[src/rtl/counter_pkg.sv]
// Shared constants and helpers for the cascaded up/down counter.
// Latency: none (package only).
// Backpressure: none (package only).
package counter_pkg;

  // MODE encodings: wrap around at the bounds, or saturate and hold there.
  localparam logic MODE_WRAP = 1'b0;
  localparam logic MODE_SAT  = 1'b1;

  // Ceiling log2, used to size one digit; returns at least 1.
  function automatic int clog2(input int v);
    int r;
    r = 0;
    while ((1 << r) < v) r++;
    if (r == 0) r = 1;
    return r;
  endfunction

endpackage

[src/rtl/counter_digit.sv]
// One mod-MOD digit with up/down step, parallel load and bound flags.
// Latency: value updates one CLK after a step or load request.
// Backpressure: none; step/load are accepted on every edge.
module counter_digit #(
  parameter int MOD = 10,
  parameter int W   = 4
) (
  input  logic         CLK,
  input  logic         CLR,
  input  logic         up_en,
  input  logic         dn_en,
  input  logic         load,
  input  logic [W-1:0] load_val,
  output logic [W-1:0] value,
  output logic         at_max,
  output logic         at_zero
);

  localparam logic [W-1:0] MAXV = W'(MOD - 1);
  localparam logic [W:0]   MODV = (W + 1)'(MOD);

  logic [W-1:0] load_clamped;

  // Out-of-range load fields clamp to the largest legal digit value.
  assign load_clamped = ({1'b0, load_val} >= MODV) ? MAXV : load_val;
  assign at_max       = (value == MAXV);
  assign at_zero      = (value == '0);

  // Digit register: load wins, otherwise step up or down with wrap at the digit bounds.
  always_ff @(posedge CLK or posedge CLR) begin
    if (CLR) begin
      value <= '0;
    end else if (load) begin
      value <= load_clamped;
    end else if (up_en) begin
      value <= at_max ? '0 : value + W'(1);
    end else if (dn_en) begin
      value <= at_zero ? MAXV : value - W'(1);
    end
  end

endmodule

[src/rtl/updown_chain.sv]
// Cascade of DIGITS mod-MOD digits counting up/down with wrap or saturate bounds.
// Latency: Q, CARRY and BORROW update one CLK after the sampled request; ZERO follows Q.
// Backpressure: none; a request is acted on every cycle it is sampled.
module updown_chain
  import counter_pkg::*;
#(
  parameter  int MOD    = 10,
  parameter  int DIGITS = 4,
  localparam int W      = clog2(MOD)
) (
  input  logic                CLK,
  input  logic                CLR,
  input  logic                EN,
  input  logic                INC,
  input  logic                DEC,
  input  logic                LOAD,
  input  logic [DIGITS*W-1:0] D,
  input  logic                MODE,
  output logic [DIGITS*W-1:0] Q,
  output logic                CARRY,
  output logic                BORROW,
  output logic                ZERO
);

  logic [DIGITS-1:0] at_max;
  logic [DIGITS-1:0] at_zero;
  logic [DIGITS-1:0] up_en;
  logic [DIGITS-1:0] dn_en;
  logic              step_up;
  logic              step_dn;
  logic              all_max;
  logic              all_zero;
  logic              ovf;
  logic              udf;
  logic              sat;

  // Decode the request: load has priority, simultaneous INC and DEC cancel out.
  always_comb begin
    step_up  = 1'b0;
    step_dn  = 1'b0;
    if (!LOAD && EN && (INC != DEC)) begin
      step_up = INC;
      step_dn = DEC;
    end
    all_max  = &at_max;
    all_zero = &at_zero;
    sat      = (MODE == MODE_SAT);
    ovf      = step_up && all_max;
    udf      = step_dn && all_zero;
  end

  // Ripple: a digit steps only when every lower digit is at its bound; a saturating
  // overflow/underflow blocks the whole chain so Q holds.
  always_comb begin
    logic acc_up;
    logic acc_dn;
    up_en  = '0;
    dn_en  = '0;
    acc_up = step_up && !(ovf && sat);
    acc_dn = step_dn && !(udf && sat);
    for (int i = 0; i < DIGITS; i++) begin
      up_en[i] = acc_up;
      dn_en[i] = acc_dn;
      acc_up   = acc_up && at_max[i];
      acc_dn   = acc_dn && at_zero[i];
    end
  end

  for (genvar g = 0; g < DIGITS; g++) begin : g_digit
    counter_digit #(
      .MOD (MOD),
      .W   (W)
    ) u_digit (
      .CLK      (CLK),
      .CLR      (CLR),
      .up_en    (up_en[g]),
      .dn_en    (dn_en[g]),
      .load     (LOAD),
      .load_val (D[g*W +: W]),
      .value    (Q[g*W +: W]),
      .at_max   (at_max[g]),
      .at_zero  (at_zero[g])
    );
  end

  // Bound pulses: one cycle per overflow/underflow event, in both modes.
  always_ff @(posedge CLK or posedge CLR) begin
    if (CLR) begin
      CARRY  <= 1'b0;
      BORROW <= 1'b0;
    end else begin
      CARRY  <= ovf;
      BORROW <= udf;
    end
  end

  assign ZERO = all_zero;

endmodule

[config.mk]
export PLATFORM = asap7
export DESIGN_NAME = updown_chain
export DESIGN_NICKNAME = d
export VERILOG_FILES = /design/src/rtl/counter_pkg.sv /design/src/rtl/counter_digit.sv /design/src/rtl/updown_chain.sv
export SDC_FILE = /design/constraint.sdc
export NUM_CORES = 1
export LEC_CHECK = 0
export BUFFER_PORTS_ARGS = -buffer_cell BUFx4_ASAP7_75t_R
export CORE_AREA = 1 1 8.6 10.7
export CORNER = TC
export CTS_BUF_LIST = BUFx2_ASAP7_75t_R BUFx4_ASAP7_75t_R BUFx8_ASAP7_75t_R
export CTS_CLUSTER_SIZE = 10
export DETAILED_ROUTE_END_ITERATION = 8
export DIE_AREA = 0 0 9.6 11.7
export REMOVE_ABC_BUFFERS = 1
export SLEW_MARGIN = 20
export SYNTH_ARGS = -nofsm -noshare
export SYNTH_HDL_FRONTEND = slang
export SYNTH_SLANG_ARGS = --single-unit
[constraint.sdc]
# times in ps, capacitances in fF
create_clock -name CLK -period 386 [get_ports CLK]
set_input_delay 77.2 -clock CLK [delete_from_list [all_inputs] [get_ports CLK]]
set_output_delay 77.2 -clock CLK [all_outputs]
set_load 1 [all_outputs]
### Word level (Yosys, flattened, before mapping)

Cells that the tools add are included.

* bits in registers: 18
* bits in latches: 0
* memory bits (writable): 0
* bits in read-only memories: 0
* input bits: 23
* output and inout port bits: 19
* word-level logic and storage cells: 76
* memories: 0

* add/subtract/negate cells: 8
* $mul: 0
* divide/modulo/power cells: 0
* $lt $le $gt $ge: 4
* eq/ne operators: 5
* shifts and indexed selects: 0
* muxes and demuxes: 26
* bitwise gates (word level): 0
* reductions and logical operators: 27

Operators by type and width (count)
* $mux 4: 24
* $add 4x1->4 const B: 4
* $eq 4x4->1 const B: 4
* $ge 4x4->1 const B: 4
* $logic_not 4->1: 4
* $sub 4x1->4 const B: 4
* $logic_and 1x1->1: 14
* $reduce_bool 3->1: 4
* $reduce_and 4->1: 2
* $logic_not 1->1: 3
* $mux 1: 2
* $ne 1x1->1: 1

### Logic depth before layout (Yosys ltp)

Gate-level depths: netlist of the first run.

* word-level depth: 14
* gate-level depth with buffers: 8
* gate-level depth less buffers: 7

### Modules after synthesis

A second synthesis of the first run with hierarchy kept.

* cell total of the unflattened synthesis: 223
* area, all modules: 26.434 sq um

By module, submodules not included
* counter_digit (g_digit[1].u_digit ...): instances 3, cells each 49, area an instance 5.715 sq um, sequential area each 1.516 sq um
* counter_digit (g_digit[0].u_digit): instances 1, cells each 49, area an instance 5.963 sq um, sequential area each 1.516 sq um
* updown_chain: instances 1, cells each 27, area an instance 3.324 sq um, sequential area each 0.758 sq um

### Worst setup path after synthesis of the first run

No wires, ideal clock.

* kind: register to register
* start point: register g_digit[2].u_digit.value[0]
* end point: register g_digit[1].u_digit.value[2]
* setup time: 18.9 ps
* data arrival time: 281.8 ps
* data required time: 367.1 ps
* path slack: 85.4 ps
* stages on the path, launching flop included: 9
* buffers on the path: 1
* clock period less this slack: 300.6 ps
* cell sequence: DFFASRHQNx1 > BUFx12f > INVx8 > AND4x2 > AND3x4 > AO21x2 > AND5x1 > OR3x1 > AO22x2

* longest elaborated chain between the ends: 9
* elaborated cells between the ends (all ways): 17
* classes of those cells: eq/ne: 1; mux: 2; reduce/logical: 14

Ends and longest elaborated chain
* from (decl): line counter_digit.sv:14 `output logic [W-1:0] value,`
* from (signal assigned): line counter_digit.sv:34 `value <= load_clamped;`
* from (signal assigned): line counter_digit.sv:36 `value <= at_max ? '0 : value + W'(1);`
* from (signal assigned): line counter_digit.sv:38 `value <= at_zero ? MAXV : value - W'(1);`
* $eq 4x4->1: line counter_digit.sv:26 `assign at_max = (value == MAXV);`
* $reduce_and 4->1: line updown_chain.sv:45 `all_max = &at_max;`
* $logic_and 1x1->1: line updown_chain.sv:48 `ovf = step_up && all_max;`
* $logic_and 1x1->1: line updown_chain.sv:59 `acc_up = step_up && !(ovf && sat);`
* $logic_not 1->1: line updown_chain.sv:59
* $logic_and 1x1->1: line updown_chain.sv:59
* $logic_and 1x1->1: line updown_chain.sv:64 `acc_up = acc_up && at_max[i];`
* $mux 4: line counter_digit.sv:35 `end else if (up_en) begin`
* $mux 4: line counter_digit.sv:33 `end else if (load) begin`
* to (signal assigned): line counter_digit.sv:34
* to (signal assigned): line counter_digit.sv:36
* to (signal assigned): line counter_digit.sv:38
* to (decl): line counter_digit.sv:14

Several ways; a longest one is shown, not always the timed one.
A chain may end at the register's enable or synchronous reset.

### Final worst setup path of the first run

* start point: register g_digit[0].u_digit.value[1]
* end point: output ZERO

* longest elaborated chain between the ends: 2

Ends and longest elaborated chain
* from (decl): line counter_digit.sv:14
* from (signal assigned): line counter_digit.sv:34
* from (signal assigned): line counter_digit.sv:36
* from (signal assigned): line counter_digit.sv:38
* $logic_not 4->1: line counter_digit.sv:27 `assign at_zero = (value == '0);`
* $reduce_and 4->1: line updown_chain.sv:46 `all_zero = &at_zero;`
* to (decl): line updown_chain.sv:22 `output logic ZERO`

No other way between the ends.

==> results of run 1 <==
per-layer routing:
metal  up-vias  routed length (um)  global-route usage [%]
M3         141                 343                    16.0
M6           0                   0                       0
M5           0                  31                    2.41
M1         937                   -                       -
M7           -                   0                       0
M2        1301                 241                    15.7
M4          35                  47                    1.27
power groups by stage:
stage / clock network (mW) / registers [mW] / logic [mW]
6_report: 0.0362 / 0.0689 / 0.101
5_1_grt: 0.0387 / 0.0698 / 0.106
4_1_cts: 0.0372 / 0.0688 / 0.101
3_5_place_dp: 0 / 0.0702 / 0.101
3_3_place_gp: 0 / 0.0703 / 0.101
2_1_floorplan: 0 / 0.0705 / 0.0689
Yosys cell counts (3+ instances only):
cell type,instances,area share [%]
AND2x2,8,2.4
AND3x1,15,4.5
AND3x4,3,2.1
AND4x1,8,2.8
AND4x2,8,3.2
AND5x1,3,1.2
AO21x1,17,5.1
AO221x1,3,1.5
AO22x2,3,1.5
AOI21x1,5,2.0
BUFx2,3,0.75
BUFx6f,6,3.0
DFFASRHQNx1,18,23
INVx1,19,2.8
INVx2,9,1.8
INVx8,3,1.5
NAND2x1,11,3.3
NOR2x1,12,3.6
OA211x2,4,1.6
OA21x2,14,4.9
OAI21x1,3,1.2
OR3x1,16,4.8
OR4x1,8,2.8
XNOR2x2,6,3.3
XOR2x2,6,3.3
worst max-delay path by stage:
stage                                start                     endpoint  slack (ps)  depth (start not counted)
2_1_floorplan  g_digit[0].u_digit.value[0]  g_digit[2].u_digit.value[2]          68                          7
6_report       g_digit[0].u_digit.value[1]                         ZERO          25                          4
3_5_place_dp                          LOAD  g_digit[2].u_digit.value[3]          49                          8
5_1_grt        g_digit[0].u_digit.value[1]                         ZERO          15                          4
4_1_cts        g_digit[0].u_digit.value[1]                         ZERO          23                          4
3_3_place_gp                          LOAD  g_digit[2].u_digit.value[3]          50                          8
tightest hold or removal path: cells and delay by family:
family,cells,cell delay [ps]
buf+inv,1,23
compound gates,2,21
sequential cells by signal, summed over array words and instances, names as in the netlist:
| name | flops |
|---|---|
| CARRY | 1 |
| g_digit.u_digit.value | 16 |
| BORROW | 1 |
cell usage in the layout, fill, tap and decap left out, types with 6 or more instances in the layout:
cell type     n
OR4x1         8
INVx2         9
OA21x2       14
XOR2x2        6
DFFASRHQNx1  18
BUFx4        41
AND4x1        8
XNOR2x2       6
NAND2x1      11
INVx1        19
AO21x1       17
AND3x1       15
AND2x2        8
NOR2x1       12
TIEHIx1      18
OR3x1        16
AND4x2        8
per-stage QoR:
step	utilization [%]	total power, mW	hold slack [ps]	cells
after CTS	49.3	0.207	52.3	360
final	49.3	0.206	53.8	360
after global placement	48.8	0.172	82.0	356
after detailed placement	48.8	0.171	81.1	356
after global routing	49.3	0.214	52.7	360
after floorplan	-	0.139	80.8	240
kinds of logic after synthesis:
kind of cell	Yosys count	share of synthesized area, %
simple gates	99	34.2
compound gates	59	22.6
buf+inv	47	13.2
flops	18	23.3
xor+xnor	12	6.58
other cells	1	0.149
area by class of cell:
type,instances,area [um^2]
Fill cell,435,36.2
Multi-Input combinational cell,170,18.5
Sequential cell,18,6.82
Timing Repair Buffer,46,4.62
Tap cell,70,2.04
Inverter,34,2.03
Tie cell,18,0.787
Clock buffer,4,0.394
==> reports/summary.md, run 1 <==
The run finished with clean final reports. The time the final worst path needs with I/O delays and setup was 361 ps; the remaining max-slew budget at the tightest pin was 49.0%. The tree is rooted in a BUFx2. The logs give 0 for the max-slew violation total from the final report and 35.2 um^2 for the final standard cell area without fillers. The floorplan has 35 rows. For the count of warnings emitted by yosys, the log shows 1. Kind of cell adding the most delay to the critical path: flip-flops. The netlist area before placement was 29.3 um^2; the largest voltage drop on the vdd net was 1280 uV.

Once the clock tree was built, the setup fixing pass inserted 0 buffers. In this run the deepest clock path goes through 2 buffers. The tools report the sort of element at the end of the critical path as an output port.

The die is 9.60 um wide. In this run the tool buffered the top-level ports with 41 buffer cells. Of all nets on the critical path, the largest fanout is 12. For this run the aggregate overflow at the end of global routing stands at 0. In this run, the combinational gates consume 49.0% of the power. The startpoint identified for the worst hold timing path is D[5]. The fraction of synthesis flops using an asynchronous set or reset pin is 100%, and the starting DRC count in detailed routing is 59. The tools report the proportion of synthesized chip area in sequential cells as 23.3%. The min-delay analysis places its worst path in the category input pin to flip-flop. The share of final-layout standard cells stronger than drive strength 1 was 42.8%; the post-route fraction of the period consumed by the critical path was 93.6%.

Setup violations remaining at the end of the flow were counted as 0. The signal on the critical path passes through AND4x1 -> AND2x2 -> AND3x1 -> BUFx4. The nature of the critical path startpoint is a flip-flop. The logs give 0 for the number of hold buffers added after cts and 2414 for the overall via count from detail_route.

The via-per-instance ratio is 6.71, and the longest individual stage delay on the worst path is 106 ps. The run gives 0.126 mW as the internal cell power. The logs give 41.0% for the starting density of the core and 4.00 ps for the worst clock skew. The first-pass iteration count of the detailed router came out at 3. The worst hold path terminates at g_digit[1].u_digit.value[1]. The tools report the max-capacitance violation count as 0.

The run gives 18 as the total number of clock tree sinks. The number of diodes is 0, and the count of unresolved DRC violations after routing is 0. The number of distinct library cells after synthesis is 43. At the end of routability-driven placement, the weighted congestion stood at 0.558.

On the critical path, the stage with the largest delay is an instance of DFFASRHQNx1. The wire length of the first global-routing pass was 1050 um; the clock share of power was 17.6%. The number of gates resized after CTS was 0. The register clock-pin slew on the reported worst setup and hold paths was 36 ps.

The clock network latency to the later pin of the worst-skew pair is 48 ps, and the count of buffering cells on the critical path with inverters included is 1. The wire length reported by the detailed router is 664 um. Synthesis produced a netlist whose cell count is 236.

The tools report the setup TNS as 0 ps. Setup repair after global routing left no endpoint under its margin. After synthesis, the mean cell area works out to 0.124 um^2. For the highest attainable clock frequency, the log shows 2.77 GHz.

The H-tree depth was 1. TritonCTS built the clock tree. For this run, the leading register cell type out of synthesis is DFFASRHQNx1.

The net load switching power was 0.0805 mW; the total CTS buffers was 3. The logs give 26.6 nW for the static leakage power and 33.4% for the portion of total power attributed to sequential cells. STA puts the critical path data required time at 309 ps. The detail route stage leaves a number of antenna-violating nets equal to 0. The wire-length estimate of the detail-placed layout is 510 um. The count of pins on the block boundary is 42. Type of the worst setup path: flip-flop to output port.

The placed instance area is 34.8 um^2. The number of synthesized register bits was 18; the pre-CTS setup slack was 49.5 ps. The net switching fraction of the power came out at 39.0%. The power density normalized to cell area works out to 5850 mW/mm^2. The area added between synthesis and finish is 20.4%. At the pin with the least slew margin, the transition time is 163 ps.

The run gives 314 as the net total in the final layout. For the final number of hold-violating endpoints, the log shows 0. The die area was 112 um^2. Across every metal layer, demand over resource in global routing totals 7.33%.

The destination of the worst register-to-register timing path is g_digit[2].u_digit.value[3]. In this run the vertical extent of the chip is 11.7 um. Dividing the detail-routed wire length by the instance count gives 1.84 um. The tools report the endpoint arrival time on the critical path as 284 ps. In the post-route analysis, the smallest setup slack over all paths is 24.9 ps.

The maximum number of pins on one net before global-route repair is 26, and the worst hold path depth is 3. The worst register-to-register path has a depth of 6. The run gives 52 ps as the worst setup slack for register-to-register paths.

The number of global-route vias before repair came out at 2315. The startpoint identified for the worst register-to-register timing path is g_digit[0].u_digit.value[1]. The region available for standard cell placement spans 71.4 um^2.
Power figures use the tool's default switching activity.
==> inputs of run 2 (changes only) <==
BUFFER_PORTS_ARGS = not set   (was -buffer_cell BUFx4_ASAP7_75t_R)
DONT_BUFFER_PORTS = 1   (was not set)
==> run 2 against run 1 <==
  * Critical path depth is 1 lower
  * Clock power fell by 3%
  * Global-route usage is 0.47 points lower
  * Non-clock buffer count fell by 41
  * Routed wire length shrank 6.2%
  * Combinational power shrank 19%
==> reports/summary.md, run 2 (synthesis results as in run 1) <==
The run finished with clean final reports. In this run the critical register-to-register path is captured at g_digit[1].u_digit.value[2]. The time the final worst path needs with I/O delays and setup was 349 ps (-12.5 ps). Counting flops per register, the top entry is g_digit.u_digit.value. The final number of setup-violating endpoints is 0 (unchanged). The area used by multi-input combinational logic is 18.5 um^2 (unchanged). The overall die width was 9.60 um (unchanged). In this run the critical register-to-register path is launched from g_digit[2].u_digit.value[0]. For the remaining max-slew budget at the tightest pin, the log shows 50.1% (+1.0 points). The library cells used most frequently in the layout, excluding fill and tap cells, are INVx1 (19), DFFASRHQNx1 (18), TIEHIx1 (18). The run gives 273 (-13%) as the net total in the final layout. The kind of cell adding the most delay to the critical path was simple AND/OR/NAND/NOR gates.

The post-route fraction of the period consumed by the critical path is 90.3% (-3.2 points). The largest voltage drop on the vdd net was 1040 uV (-19%). In this run the worst setup path begins at g_digit[1].u_digit.value[0].

The cell sitting at the root of the clock tree is a BUFx2. For the count of cells resized by post-cts repair, the log shows 0 (unchanged). For the static leakage power, the log shows 21.2 nW (-20%). The run gives 0 (unchanged) as the number of diodes. The data required time at the worst endpoint came out at 309 ps (about the same).

The logic depth of the worst path, buffers included was 3 (-1). Walking the worst path, the cells encountered are AND4x1 -> AND2x2 -> AND3x1. The core occupancy in the finished layout was 43.5% (-5.9 points).

The core box area is 71.4 um^2 (unchanged), and the number of flip-flops under the largest register name is 16 (unchanged). Actual slew at the worst max-slew pin: 160 ps (-3.36 ps). The setup TNS came out at 0 ps (unchanged).

The combined global-route utilization of all metal layers came out at 6.86% (-0.47 points). The number of global-route vias before repair is 2080 (-10%). Routed length per placed instance: 1.95 um (+5.9%). The run gives 4 (+1) as the first-pass iteration count of the detailed router.

The footprint of the flip-flops and latches was 6.82 um^2 (unchanged). The wire length of the first global-routing pass is 980 um (-6.8%). The clock network latency to the later pin of the worst-skew pair was 46 ps (-2 ps); the worst reg-to-reg path cell count was 7 (+1).

The die area was 112 um^2 (unchanged); the count of buffers from port buffering was 0 (-100%). TritonCTS built the clock tree. The fill cell instance count of the final layout is 390 (-10%).

The maximum number of buffers from clock root to sink was 2 (unchanged); the count of nets left with antenna violations after detail routing was 0 (unchanged). Setup repair after global routing left no endpoint under its margin. The sort of element at the end of the critical path was an output port. The final estimated routing congestion in global placement is 0.554 (-0.73%), and the worst clock skew is 3.88 ps (-0.122 ps).

The register clock-pin slew on the reported worst setup and hold paths is 33 ps (-3 ps). Starting density of the core: 41.0% (unchanged). In the final layout, the registers with the most flip-flops are g_digit.u_digit.value: 16 flops, BORROW: 1 flops, CARRY: 1 flops. The run gives 0 (unchanged) as the overall overflow remaining after global route. Cell with the largest stage delay on the worst path: DFFASRHQNx1. The tools report the overall via count from detail_route as 2239 (-7.2%). For the highest attainable clock frequency, the log shows 2.87 GHz (+3.6%). The power density normalized to cell area was 5970 mW/mm^2 (+2.2%). For the count of pins on the block boundary, the log shows 42 (unchanged). The number of hold buffers added after cts is 0 (unchanged). The library cell used most frequently in the layout, excluding fill and tap cells, is INVx1. The share of final-layout standard cells stronger than drive strength 1 works out to 33.3% (-9.4 points). The maximum number of pins on one net before global-route repair came out at 29 (+12%). The site row count was 35 (unchanged); the count of buffering cells on the critical path with inverters included was 0 (-1). In this run the worst hold path is classified as input pin to flip-flop.

The M2 routed wirelength after detailed routing is 221 um (-8.3%). H-tree depth: 1 (unchanged). The run gives 0 (unchanged) as the max-capacitance violation count.

The run gives 0 (unchanged) as the count of unresolved DRC violations after routing. Number of buffers inserted to repair setup after CTS: 0 (unchanged). The nature of the critical path startpoint is a flip-flop. The M3 routed wirelength came out at 312 um (-9.0%).

The area added between synthesis and finish was 6.13%. The final number of hold-violating endpoints was 0 (unchanged). The run gives 18 (unchanged) as the total number of clock tree sinks. For the worst setup slack for register-to-register paths, the log shows 53 ps (+2 ps). The longest individual stage delay on the worst path was 107 ps (about the same); the via-per-instance ratio was 7.02 (+4.7%). Following the worst setup path forward leads to its endpoint at ZERO.

The critical path is of the flip-flop to output port type. The biggest fanout along the worst timing path is 8 (-4), and the die outline height is 11.7 um (unchanged). The endpoint arrival time on the critical path is 271 ps (-12 ps), and the half-perimeter wire length after detailed placement is 492 um (-3.5%). The total CTS buffers was 3 (unchanged); the max-slew violation total from the final report was 0 (unchanged). The wire length on M4 is 52 um (+11%), and the starting DRC count in detailed routing is 47 (-20%).

The run gives 623 um (-6.2%) as the wire length reported by the detailed router.
-- run 2: per-layer routing --
metal / GRT usage (%) / share of wire [%]
M5: 2.78 / 5.8
M7: 0 / 0
M3: 14.5 / 50
M4: 1.76 / 8.3
M2: 14.2 / 35
M6: 0 / 0
-- run 2: cell type report --
cell class                      count  share of cell area [%]
Inverter                           34                    6.53
Timing Repair Buffer                5                    1.41
Tie cell                           18                    2.54
Sequential cell                    18                    22.0
Tap cell                           70                    6.57
Clock buffer                        4                    1.27
Multi-Input combinational cell    170                    59.7
-- run 2: worst min path at each step --
stage / start / endpoint / slack [ps] / cells past startpoint
final: D[5] / g_digit[1].u_digit.value[1] / 31 / 2
after global routing: D[5] / g_digit[1].u_digit.value[1] / 25 / 2
after CTS: D[5] / g_digit[1].u_digit.value[1] / 29 / 2
after detailed placement: g_digit[3].u_digit.value[1] / g_digit[3].u_digit.value[1] / 76 / 1
after global placement: g_digit[3].u_digit.value[1] / g_digit[3].u_digit.value[1] / 76 / 1
after floorplan: g_digit[3].u_digit.value[1] / g_digit[3].u_digit.value[1] / 81 / 1
-- run 2: per-stage QoR --
step	power [mW]	worst slack [ps]	instances	cell area, um^2	hold slack [ps]
finish	0.186	37.3	319	31.1	30.7
global route	0.193	26.8	319	31.1	25.3
CTS	0.186	37.7	319	31.1	29.4
detailed placement	0.152	52.7	315	30.7	75.9
global placement	0.152	55.8	315	30.7	75.5
floorplan	0.139	67.6	240	28.2	80.8
-- run 2: report_power, final --
part,internal [mW],total [mW],switching (mW)
logic,0.0425,0.0822,0.0397
registers,0.0527,0.0683,0.0156
clock network,0.0167,0.0351,0.0184
==> inputs of run 3 (changes only) <==
--- a/constraint.sdc
+++ b/constraint.sdc
@@ -4,2 +4,2 @@
 set_output_delay 77.2 -clock CLK [all_outputs]
-set_load 1 [all_outputs]
+set_load 10 [all_outputs]
==> run 3 against run 2 <==
  * Non-clock buffer count grew 14
  * Critical path type unchanged
  * First-iteration DRC count down 21%
  * Final cell count up 4.4%
  * Utilization is 1.7 points higher
  * Register-to-register slack hardly changed
  * Critical path depth did not move
  * Largest cell class unchanged
  * Count of clock-buffer cells in the layout unchanged
  * Critical endpoint unchanged
  * Sequential power is 2% lower
  * Clock skew up 0.24 ps
  * Routed wire length up 4.0%
==> reports/summary.md, run 3 (synthesis results as in run 1) <==
The core box area is 71.4 um^2 (unchanged). The net load switching power was 0.101 mW (+37%); the time the final worst path needs with I/O delays and setup was 365 ps (+16.5 ps). The tools report the maximum number of pins on one net before global-route repair as 29 (unchanged). The tools report the smallest setup slack after layout as 20.8 ps (-16.5 ps).

The nature of the critical path startpoint was a flip-flop. The combined global-route utilization of all metal layers came out at 7.09% (+0.24 points). The run finished with clean final reports. The layer with the highest usage after global routing was M3. The overall via count from detail_route is 2264 (+1.1%), and the static leakage power is 22.8 nW (+7.3%). The portion of total power attributed to sequential cells was 30.6% (-6.2 points). By startpoint and endpoint, the worst setup path is classified as flip-flop to output port.

The post-route fraction of the period consumed by the critical path is 94.6% (+4.3 points), and the number of hold buffers added after cts is 0 (unchanged). The tools report the die area as 112 um^2 (unchanged). The run gives 2.02% (+0.26 points) as the M4 usage in global routing. The logs give 2.74 GHz (-4.5%) for the highest attainable clock frequency and 0 (unchanged) for the final number of hold-violating endpoints. Clock share of power: 16.3% (-2.6 points). The register clock-pin slew on the reported worst setup and hold paths is 34 ps (about the same), and the global routing usage on M2 is 14.7% (+0.49 points). The H-tree depth is 1 (unchanged), and the half-perimeter wire length after detailed placement is 503 um (+2.2%).

Walking the worst path, the cells encountered are AND4x1 -> AND2x2 -> AND3x1. In this design, the largest share of critical-path delay is due to simple AND/OR/NAND/NOR gates. The wire length reported by the detailed router came out at 648 um (+4.0%). The tools report the max-capacitance violation count as 0 (unchanged). Sort of element at the end of the critical path: an output port. The slowest stage of the critical path is the DFFASRHQNx1 cell. The data required time at the worst endpoint is 309 ps (about the same), and the worst clock skew is 4.11 ps (+0.237 ps). The die outline height came out at 11.7 um (unchanged).

Maximum number of buffers from clock root to sink: 2 (unchanged). The endpoint arrival time on the critical path was 288 ps (+17 ps). The number of global-route vias before repair came out at 2187 (+5.1%). M3 routed wirelength: 321 um (+2.9%). TritonCTS built the clock tree. For the internal cell power, the log shows 0.119 mW (+6.4%). The logs give 0 ps (unchanged) for the setup TNS and 0 (unchanged) for the count of cells resized by post-cts repair. The biggest fanout along the worst timing path works out to 5 (-3).

The total CTS buffers is 3 (unchanged). The tools report the starting density of the core as 41.0% (unchanged). For the net total in the final layout, the log shows 287 (+5.1%). The largest registers in the layout are g_digit.u_digit.value: 16 flops, BORROW: 1 flops, CARRY: 1 flops. The number of flip-flops under the largest register name is 16 (unchanged), and the number of buffers inserted to repair setup after CTS is 0 (unchanged). The fill cell instance count of the final layout came out at 434 (+11%). The power share of the combinational group is 53.1% (+8.8 points). From synthesis to final layout, the design area changed by 10.3%.

The remaining max-slew budget at the tightest pin was 48.1% (-1.9 points); the pre-CTS setup slack was 59.8 ps (+7.09 ps). The power density normalized to cell area is 6810 mW/mm^2 (+14%), and the largest voltage drop on the vdd net is 1990 uV (+91%). Count of buffering cells on the critical path with inverters included: 0 (unchanged). The clock network latency to the later pin of the worst-skew pair was 47 ps (about the same); the final estimated routing congestion in global placement was 0.555 (+0.14%).

The tools report the count of nets left with antenna violations after detail routing as 0 (unchanged). The via-per-instance ratio was 6.80 (-3.1%); the count of pins on the block boundary was 42 (unchanged). The longest individual stage delay on the worst path is 89 ps (-18 ps), and the wire length of the first global-routing pass is 1020 um (+4.3%). For the M3 layer usage reported by global route, the log shows 14.8% (+0.28 points).

The actual slew at the worst max-slew pin was 166 ps (+6.21 ps); the M2 routed wirelength after detailed routing was 236 um (+6.8%). In this run the worst hold path is classified as input pin to flip-flop. The count of buffers from port buffering was 0 (unchanged); the final number of setup-violating endpoints was 0 (unchanged).

The overall die width is 9.60 um (unchanged). Site row count: 35 (unchanged). The top cell types in the final layout, fill and taps aside, are INVx1 (19), BUFx3 (19), DFFASRHQNx1 (18), TIEHIx1 (18), AO21x1 (17). The run gives 3 (-1) as the first-pass iteration count of the detailed router. The overall overflow remaining after global route came out at 0 (unchanged). Setup repair after global routing left no endpoint under its margin. The routed length per placed instance was 1.95 um (-0.36%). The max-slew violation total from the final report was 0 (unchanged). The run gives 18 (unchanged) as the total number of clock tree sinks. The number of diodes was 0 (unchanged); the starting DRC count in detailed routing was 37 (-21%). The net switching fraction of the power works out to 45.8% (+6.1 points). Counting flops per register, the top entry is g_digit.u_digit.value. The count of unresolved DRC violations after routing was 0 (unchanged).

The share of final-layout standard cells stronger than drive strength 1 works out to 36.9% (+3.5 points). The cell sitting at the root of the clock tree is a BUFx2. The wire length on M4 came out at 49 um (-5.8%).
-- run 3: changes by cell type in the layout (fill, tap and decap cells not counted) --
| cell | change |
|---|---|
| BUFx3 | +14 |
-- run 3: power groups by stage --
stage / Sequential, mW / Combinational (mW) / Clock [mW]
2_1_floorplan: 0.0705 / 0.0931 / 0
3_3_place_gp: 0.0686 / 0.117 / 0
3_5_place_dp: 0.0684 / 0.117 / 0
4_1_cts: 0.0670 / 0.117 / 0.0363
5_1_grt: 0.0680 / 0.122 / 0.0383
6_report: 0.0672 / 0.117 / 0.0358
-- run 3: metrics by stage --
| stage | total power [mW] | std cells | cell area, um^2 | hold WS (ps) | util, % |
|---|---|---|---|---|---|
| 6_report | 0.220 | 333 | 32.3 | 29.3 | 45.2 |
| 5_1_grt | 0.228 | 333 | 32.3 | 27.7 | 45.2 |
| 4_1_cts | 0.221 | 333 | 32.3 | 28.6 | 45.2 |
| 3_5_place_dp | 0.185 | 329 | 31.9 | 86.7 | 44.6 |
| 3_3_place_gp | 0.186 | 329 | 31.9 | 85.8 | 44.6 |
| 2_1_floorplan | 0.164 | 240 | 28.2 | 80.8 | - |
-- run 3: area by class of cell --
type                            instances  area, um^2  share of cell area [%]
Inverter                               34        2.03                    6.28
Tap cell                               70        2.04                    6.32
Timing Repair Buffer                   19        1.66                    5.15
Sequential cell                        18        6.82                    21.1
Multi-Input combinational cell        170        18.5                    57.5
Tie cell                               18       0.787                    2.44
Clock buffer                            4       0.394                    1.22
-- run 3: worst paths after layout --
| path | to | cells past startpoint | slack, ps | startpoint |
|---|---|---|---|---|
| setup / recovery | ZERO | 3 | 21 | g_digit[1].u_digit.value[0] |
| hold / removal | g_digit[1].u_digit.value[1] | 2 | 29 | D[5] |
| setup reg to reg | g_digit[1].u_digit.value[2] | 7 | 54 | g_digit[2].u_digit.value[0] |
| hold reg to reg | g_digit[3].u_digit.value[1] | 1 | 87 | g_digit[3].u_digit.value[1] |
| max in group asynchronous | g_digit[3].u_digit.value[2] | 1 | 309 | CLR |
| min in group asynchronous | CARRY | 1 | 48 | CLR |
-- run 3: routing by layer --
| metal | up-vias | part of all wire (%) |
|---|---|---|
| M1 | 883 | - |
| M4 | 34 | 7.6 |
| M2 | 1239 | 36 |
| M5 | 2 | 6.3 |
| M7 | - | 0 |
| M3 | 106 | 50 |
| M6 | 0 | 0 |
